[src/rtl/frame_disassembly.sv]
// frame_disassembly: receive side of the MHP byte-stream link.
// Parses dst/src/size/{dir,type}/payload/scs from a byte stream. It recomputes
// the shifted-sum checksum and presents good frames with a one-cycle strobe.
// Optional build macro RX_ADDR_FILTER_EN: when defined, frames whose dst is
// neither MY_ADDR nor broadcast (16'hFFFF) are silently dropped.
module frame_disassembly #(
  parameter int          MAX_PAYLOAD = 42,
  parameter int          TIMEOUT     = 15,
  parameter logic [15:0] MY_ADDR     = 16'h0001
) (
  input  logic                     clk,
  input  logic                     rst,
  input  logic [7:0]               i_rdata,
  input  logic                     i_rvalid,
  output logic [15:0]              o_dst,
  output logic [15:0]              o_src,
  output logic [15:0]              o_size,
  output logic                     o_dir,
  output logic [6:0]               o_type,
  output logic [MAX_PAYLOAD*8-1:0] o_payload,
  output logic [5:0]               o_payload_size,
  output logic                     o_frame_valid,
  output logic                     o_err,
  output logic [1:0]               o_err_code,
  output logic                     o_busy
);

  localparam int PW = $clog2(MAX_PAYLOAD);
  localparam int CW = $clog2(TIMEOUT + 1);

  typedef enum logic [2:0] {IDLE, HDR, PAYLOAD, SCS_HI, SCS_LO, DROP} state_t;

  state_t                      state, state_nxt;
  logic [7:0]                  idx;        // wire-format index of the next byte
  logic [15:0]                 sum;        // running shifted-sum checksum
  logic [CW-1:0]               idle_cnt;   // consecutive idle cycles inside a frame
  logic [15:0]                 dst_sh, src_sh, size_sh;
  logic [7:0]                  dt_sh, scs_hi;
  logic [MAX_PAYLOAD-1:0][7:0] pay_sh;
  logic                        set_ok, set_err, addr_ok, timeout_hit;
  logic [1:0]                  code_nxt;
  logic [15:0]                 sh_byte, size_new;
  logic [7:0]                  pofs;

  assign sh_byte     = 16'(i_rdata) << idx[1:0];
  assign size_new    = {i_rdata, size_sh[7:0]};
  assign pofs        = idx - 8'd7;
  assign timeout_hit = !i_rvalid && (idle_cnt == CW'(TIMEOUT));
  assign o_busy      = (state != IDLE);

`ifdef RX_ADDR_FILTER_EN
  assign addr_ok = (dst_sh == MY_ADDR) || (dst_sh == 16'hFFFF);
`else
  assign addr_ok = 1'b1;
`endif

  // state register
  always_ff @(posedge clk) begin
    if (rst) state <= IDLE;
    else     state <= state_nxt;
  end

  // next-state and result strobes
  always_comb begin
    state_nxt = state;
    set_ok    = 1'b0;
    set_err   = 1'b0;
    code_nxt  = 2'd0;
    case (state)
      IDLE: if (i_rvalid) state_nxt = HDR;
      HDR: begin
        if (i_rvalid) begin
          if (idx == 8'd5 && size_new > 16'(MAX_PAYLOAD)) begin
            set_err = 1'b1; code_nxt = 2'd2; state_nxt = DROP;
          end else if (idx == 8'd6) begin
            state_nxt = (size_sh != 16'd0) ? PAYLOAD : SCS_HI;
          end
        end else if (timeout_hit) begin
          set_err = 1'b1; code_nxt = 2'd3; state_nxt = IDLE;
        end
      end
      PAYLOAD: begin
        if (i_rvalid) begin
          if (idx == size_sh[7:0] + 8'd6) state_nxt = SCS_HI;
        end else if (timeout_hit) begin
          set_err = 1'b1; code_nxt = 2'd3; state_nxt = IDLE;
        end
      end
      SCS_HI: begin
        if (i_rvalid) state_nxt = SCS_LO;
        else if (timeout_hit) begin
          set_err = 1'b1; code_nxt = 2'd3; state_nxt = IDLE;
        end
      end
      SCS_LO: begin
        if (i_rvalid) begin
          state_nxt = IDLE;
          if ({scs_hi, i_rdata} != sum) begin
            set_err = 1'b1; code_nxt = 2'd1;
          end else if (addr_ok) begin
            set_ok = 1'b1;
          end
        end else if (timeout_hit) begin
          set_err = 1'b1; code_nxt = 2'd3; state_nxt = IDLE;
        end
      end
      DROP: if (!i_rvalid && idle_cnt == CW'(1)) state_nxt = IDLE;
      default: state_nxt = IDLE;
    endcase
  end

  // byte capture, checksum accumulation, idle counting and result outputs
  always_ff @(posedge clk) begin
    if (rst) begin
      idx            <= '0;
      sum            <= '0;
      idle_cnt       <= '0;
      dst_sh         <= '0;
      src_sh         <= '0;
      size_sh        <= '0;
      dt_sh          <= '0;
      scs_hi         <= '0;
      pay_sh         <= '0;
      o_dst          <= '0;
      o_src          <= '0;
      o_size         <= '0;
      o_dir          <= 1'b0;
      o_type         <= '0;
      o_payload      <= '0;
      o_payload_size <= '0;
      o_frame_valid  <= 1'b0;
      o_err          <= 1'b0;
      o_err_code     <= '0;
    end else begin
      o_frame_valid <= set_ok;
      o_err         <= set_err;
      if (set_err) o_err_code <= code_nxt;
      if (set_ok) begin
        o_dst          <= dst_sh;
        o_src          <= src_sh;
        o_size         <= size_sh;
        o_dir          <= dt_sh[7];
        o_type         <= dt_sh[6:0];
        o_payload      <= pay_sh;
        o_payload_size <= size_sh[5:0];
      end

      if (i_rvalid || state_nxt == IDLE) idle_cnt <= '0;
      else                               idle_cnt <= idle_cnt + CW'(1);

      if (i_rvalid) begin
        case (state)
          IDLE: begin
            dst_sh <= {8'h00, i_rdata};
            sum    <= 16'(i_rdata);
            idx    <= 8'd1;
            pay_sh <= '0;
          end
          HDR: begin
            sum <= sum + sh_byte;
            idx <= idx + 8'd1;
            case (idx)
              8'd1: dst_sh[15:8]  <= i_rdata;
              8'd2: src_sh[7:0]   <= i_rdata;
              8'd3: src_sh[15:8]  <= i_rdata;
              8'd4: size_sh[7:0]  <= i_rdata;
              8'd5: size_sh[15:8] <= i_rdata;
              8'd6: dt_sh         <= i_rdata;
              default: ;
            endcase
          end
          PAYLOAD: begin
            sum                  <= sum + sh_byte;
            idx                  <= idx + 8'd1;
            pay_sh[pofs[PW-1:0]] <= i_rdata;
          end
          SCS_HI: scs_hi <= i_rdata;
          default: ;
        endcase
      end
    end
  end

endmodule

[config.mk]
export PLATFORM = ihp-sg13g2
export DESIGN_NAME = frame_disassembly
export DESIGN_NICKNAME = d
export VERILOG_FILES = /design/src/rtl/frame_disassembly.sv
export SDC_FILE = /design/constraint.sdc
export NUM_CORES = 2
export LEC_CHECK = 0
export ABC_AREA = 1
export CAP_MARGIN = 5
export CORE_UTILIZATION = 60
export DETAILED_ROUTE_END_ITERATION = 6
export DONT_BUFFER_PORTS = 1
export PLACE_DENSITY = 0.77
export SETUP_SLACK_MARGIN = 0.05
export SLEW_MARGIN = 20
export SYNTH_ARGS = -nofsm -noshare
export SYNTH_HDL_FRONTEND = slang
export SYNTH_SLANG_ARGS = --single-unit
[constraint.sdc]
create_clock -name clk -period 5.2 [get_ports clk]
set_input_delay 1.56 -clock clk [delete_from_list [all_inputs] [get_ports clk]]
set_output_delay 1.56 -clock clk [all_outputs]
set_load 0.1 [all_outputs]
* Word level (Yosys, flattened, before mapping) *
Index checks and enable logic that the tools add are counted.

word-level totals
  bits of input ports = 11
  output and inout bits = 403
  logic and storage cells = 152
  bits in registers = 833

cells by class
  reductions and logical operators = 26
  muxes and demuxes = 37
  order comparisons = 3
  shift operators = 1
  equal/unequal tests = 16
  add/subtract/negate cells = 5

operators with widths
  kind                   number
  $pmux W336 S2          1
  $bwmux W336            1
  $demux W8 S6           1
  $pmux W16 S2           1
  $pmux W8 S2            2
  $mux W3                10
  $eq A8 B3 Y1 const B   3
  $pmux W3 S6            1
  $reduce_and A3 Y1      6
  $add A16 B16 Y16       1
  $eq A8 B2 Y1 const B   2
  $gt A16 B6 Y1 const B  1
  $mux W8                2
  $ne A16 B16 Y1         1
  $reduce_bool A16 Y1    1
  $shl A8 B2 Y16         1
  $mux W1                11
  $mux W2                5
  $add A8 B1 Y8 const B  1
  $add A8 B3 Y8 const B  1
  $eq A8 B1 Y1 const B   1
  $eq A8 B8 Y1           1
  $reduce_and A2 Y1      4
  $lt A6 B7 Y1 const B   1
  other kinds (18)       28

* Logic depth before layout (Yosys ltp) *
  depth after elaboration = 9
  mapped depth = 23

* Worst setup path after synthesis *
No wires, ideal clock.

  path type = input-to-reg
  start point = input port i_rdata[0]
  end point = register sum[15]
  buffers on the path = 1
  path slack = 2.160 ns
  required time = 5.081 ns
  stages on the path = 21
  library setup time = 0.119 ns
  data arrival time = 2.920 ns
  cells stage by stage = buf_8 > inv_2 > nor3_2 > nand2_2 > o21ai_1 > nand2_2 > nand2_2 > nand2_2 > nand3_1 > nand3_1 > nand2_2 > nand3_1 > nand2_2 > nand2_2 > nand2_2 > nand2_2 > nor3_2 > nand3_1 > nand2_2 > nand2_2 > nor2_2

on the way
  cells in the longest elaborated chain, start to end = 3

ends and longest elaborated chain
  what                  RTL line  RTL
  start, declared       13        input logic [7:0] i_rdata,
  $shl A8 B2 Y16        45        assign sh_byte = 16'(i_rdata) << idx[1:0];
  $add A16 B16 Y16      160, 173
  $pmux W16 S2          152       case (state)
  end signal, assigned  155       sum <= 16'(i_rdata);
  end signal, assigned  160       sum <= sum + sh_byte;
  end signal, assigned  173       sum <= sum + sh_byte;
  end, declared         35        logic [15:0] sum;

No other way between the ends.
A chain may end at the register's enable or synchronous reset.

* Final worst setup path *
  start point = input port i_rvalid
  end point = register pay_sh[37] in the netlist's numbering

on the way
  cells in the longest elaborated chain, start to end = 1

ends and longest elaborated chain
  what                           RTL line  RTL
  start, declared                14        input logic i_rvalid,
  $reduce_and A2 Y1 (no line)    n/a
  end signal, assigned by index  175       pay_sh[pofs[PW-1:0]] <= i_rdata;
  end, declared                  39        logic [MAX_PAYLOAD-1:0][7:0] pay_sh;

No other way between the ends.

==> results.py <==
metrics = {
    "cts": {
        "ctsResizeCount": 0,
        "clkTransAtPathRegs_ns": 0.02,
        "hold_buffers": 0,
        "clockBufferDepth": 3,
        "insertion_delay_ns": 0.36,
        "post_cts.repair.setup_buffers": 0,
        "clkSinkCount": 827,
        "htreeDepth": 4,
        "cts_tree": "done",
        "cts-root-buf": "buf_16",
        "numCtsBuffers": 121,
    },
    "timing": {
        "worstMarginPinSlew_ns": 1.02,
        "drv_fanout": 1,
        "slew_headroom_pct": 59.4,
        "min_period_ns": 3.31,
        "fin_crit_sh_pct": 63.6,
        "setup_tns_ns": 0,
        "hold_viol": 0,
        "rsz0062_at_grt": "false",
        "max_freq_mhz": 302,
        "slew_viol_final": 0,
        "setup_viol": 0,
        "skew_ns": 0.0110,
    },
    "grt": {
        "grt_max_degree": 371,
        "grt_use_total_pct": 13.2,
        "grt_pass1_wl_mm": 207,
        "gr-total-overflow": 0,
        "antenna_found_initial": 1,
        "grt_pass1_vias": 28100,
    },
    "setup_path": {
        "rr_endpoint": "pay_sh[37]",
        "critPathRequiredTime_ns": 5.41,
        "startpoint_type": "input port",
        "path_max_fanout": 8,
        "critPathKind": "in2reg",
        "arrival_ns": 3.52,
        "slowest_delay_ns": 0.81,
        "slowest_stage": "nor3_1",
        "crit_buf_inv": 3,
        "r2r_start": "state[2]",
        "r2r_cells": 10,
        "path_delay_family": "simple AND/OR/NAND/NOR gates",
        "critPathCaptureType": "flip-flop",
        "ff2ff_setup_slack_ns": 2.59,
        "path_cells": "nand2_1 -> buf_1 -> nor3_1 -> buf_4 -> buf_1 -> nand2_1 -> a21oi_1",
    },
    "run": {
        "maxCapViolCount": 0,
    },
    "final_layout": {
        "layout.nets": 4864,
        "antenna_cells": 0,
        "layout-drive-gt1-share_pct": 3.52,
        "nFillCells": 4842,
        "mostFrequentLayoutCells": "dfrbpq_1, tiehi, a21oi_1",
        "syn_to_final_growth_pct": 17.4,
        "final_cells": 4860,
    },
    "min_path": {
        "hold_start": "dt_sh[2]",
        "whs_path_depth": 2,
        "hold_path.class": "reg2reg",
        "hold_end": "dt_sh[2]",
    },
    "pwr": {
        "p_leak_nw": 2410,
        "ir_drop_v": 0.0101,
        "p_per_area_nw_per_um2": 187,
    },
    "synth": {
        "post_synth.cell_area_avg_um2": 16.7,
        "synth-xor-area-share_pct": 0.530,
        "synth_area_leaders": "dfrbpq_1, a21oi_1, o21ai_1",
        "synth_area_leader_cell": "dfrbpq_1",
        "synthDistinctLibCells": 33,
        "synthCells": 3939,
        "ys_ff_latch": 827,
        "netlist_area_um2": 65800,
        "yosysWarningCount": 1,
        "synth_compound_area_share_pct": 19.1,
        "synth.top_cell.area_share_pct": 61.6,
        "ys_seq_area_share_pct": 61.6,
        "synthMuxAreaShare_pct": 0,
        "synth_comb_area_leader": "compound AO/OA/AOI/OAI gates",
        "yosys.area_share.simple_pct": 9.93,
    },
    "die": {
        "fp.dieH_um": 366,
        "start_util_pct": 60.5,
        "io_pins": 414,
        "die_x_um": 366,
        "rows": 87,
        "tapCellCount": 0,
        "die_area_um2": 134000,
        "design.core.area_um2": 109000,
    },
    "routing": {
        "viasPerCell": 5.89,
        "wl_mm": 140,
        "wire_per_inst_um": 28.8,
        "first_pass_iters": 5,
        "ant_nets": 0,
        "route.metal3.wl_mm": 60.2,
        "vias": 28600,
        "wl_metal4_mm": 6.23,
        "drc_errors": 0,
        "drt_iter0_drc": 1627,
        "wl_metal2_mm": 73.4,
    },
    "placement": {
        "gp_congestion": 0.517,
        "dp.cells": 4730,
        "hpwl_mm": 105,
        "port_buffers": 0,
    },
    "status": {
        "failed_checks": "max-fanout violations",
        "status": "finished, violations left",
    },
}
## registers in the layout, indices dropped and copies added (netlist names)
name and cells:
o_dst 16, o_size 16, o_frame_valid 1, o_src 16
src_sh 16, o_dir 1, scs_hi 8, sum 16
dst_sh 16, idx 8, o_payload 336, dt_sh 8
pay_sh 336, idle_cnt 4, size_sh 16, o_err 1
o_type 7, o_err_code 2, state 3
## cell type report
class                      instances  area [um^2]  area share, %
clock buffer                     130         5900           7.64
multi-input combinational       2237        19500           25.2
tie                              827         6000           7.78
sequential                       827        40500           52.5
timing repair buffer             343         2580           3.35
inverter                         496         2720           3.52
## per-stage QoR
stage	area [um^2]	util [%]	setup WS (ns)	total power, mW	hold WS, ns
6_report	77200	71.0	1.89	14.5	0.285
5_1_grt	77200	71.0	1.70	14.7	0.308
4_1_cts	77200	71.0	1.80	14.4	0.290
3_5_place_dp	71300	65.5	1.41	9.02	0.282
3_3_place_gp	71300	65.5	1.49	9.02	0.278
2_1_floorplan	71800	-	2.16	8.99	0.258
## routing by layer
metal   global-route usage (%)  vias to the layer above  share of wire (%)
Metal3                    20.5                      850                 43
Metal4                   0.314                        6                4.5
Metal5                       0                        -              0.018
Metal1                       -                    14600                  -
Metal2                    33.1                    13200                 52
## cells by family (layout without fill, tap and decap cells)
| kind of cell | Yosys count | after routing |
|---|---|---|
| compound gates | 1359 | 1359 |
| buf+inv | 874 | 969 |
| simple gates | 854 | 854 |
| flops | 827 | 827 |
| xor+xnor | 24 | 24 |
| other cells | 1 | 827 |
## Yosys cell counts (all sizes together)
library cell    n
nor2b           5
o21ai         517
and3            2
a21o            2
buf           378
nand3          30
inv           496
a21oi         697
a22oi         143
or4             1
nand3b          4
dfrbpq        827
nor3           34
nand2b         11
and2            3
nor4            8
xor2            5
nor2          241
tiehi           1
or2             1
nand2         504
xnor2          19
nand4          10
## tightest hold or removal path, cell delays in order, from the launching register on
cell and delay (ns):
dfrbpq_1 0.17, inv_1 0.03, a21oi_1 0.05
## worst max-delay path by stage
stage	from	end	slack, ns	cells after the start
floorplan	i_rdata[0]	sum[15]	2.16	21
global placement	i_rvalid	pay_sh[37]	1.49	7
detailed placement	i_rvalid	pay_sh[37]	1.41	7
CTS	i_rvalid	pay_sh[37]	1.80	7
global route	i_rvalid	pay_sh[37]	1.70	7
finish	i_rvalid	pay_sh[37]	1.89	7
## where the power goes
| part | switching [mW] | total (mW) | internal (mW) |
|---|---|---|---|
| clock network | 1.86 | 5.48 | 3.62 |
| registers | 0.0102 | 8.65 | 8.64 |
| logic | 0.258 | 0.321 | 0.0621 |
Power figures use the tool's default switching activity.
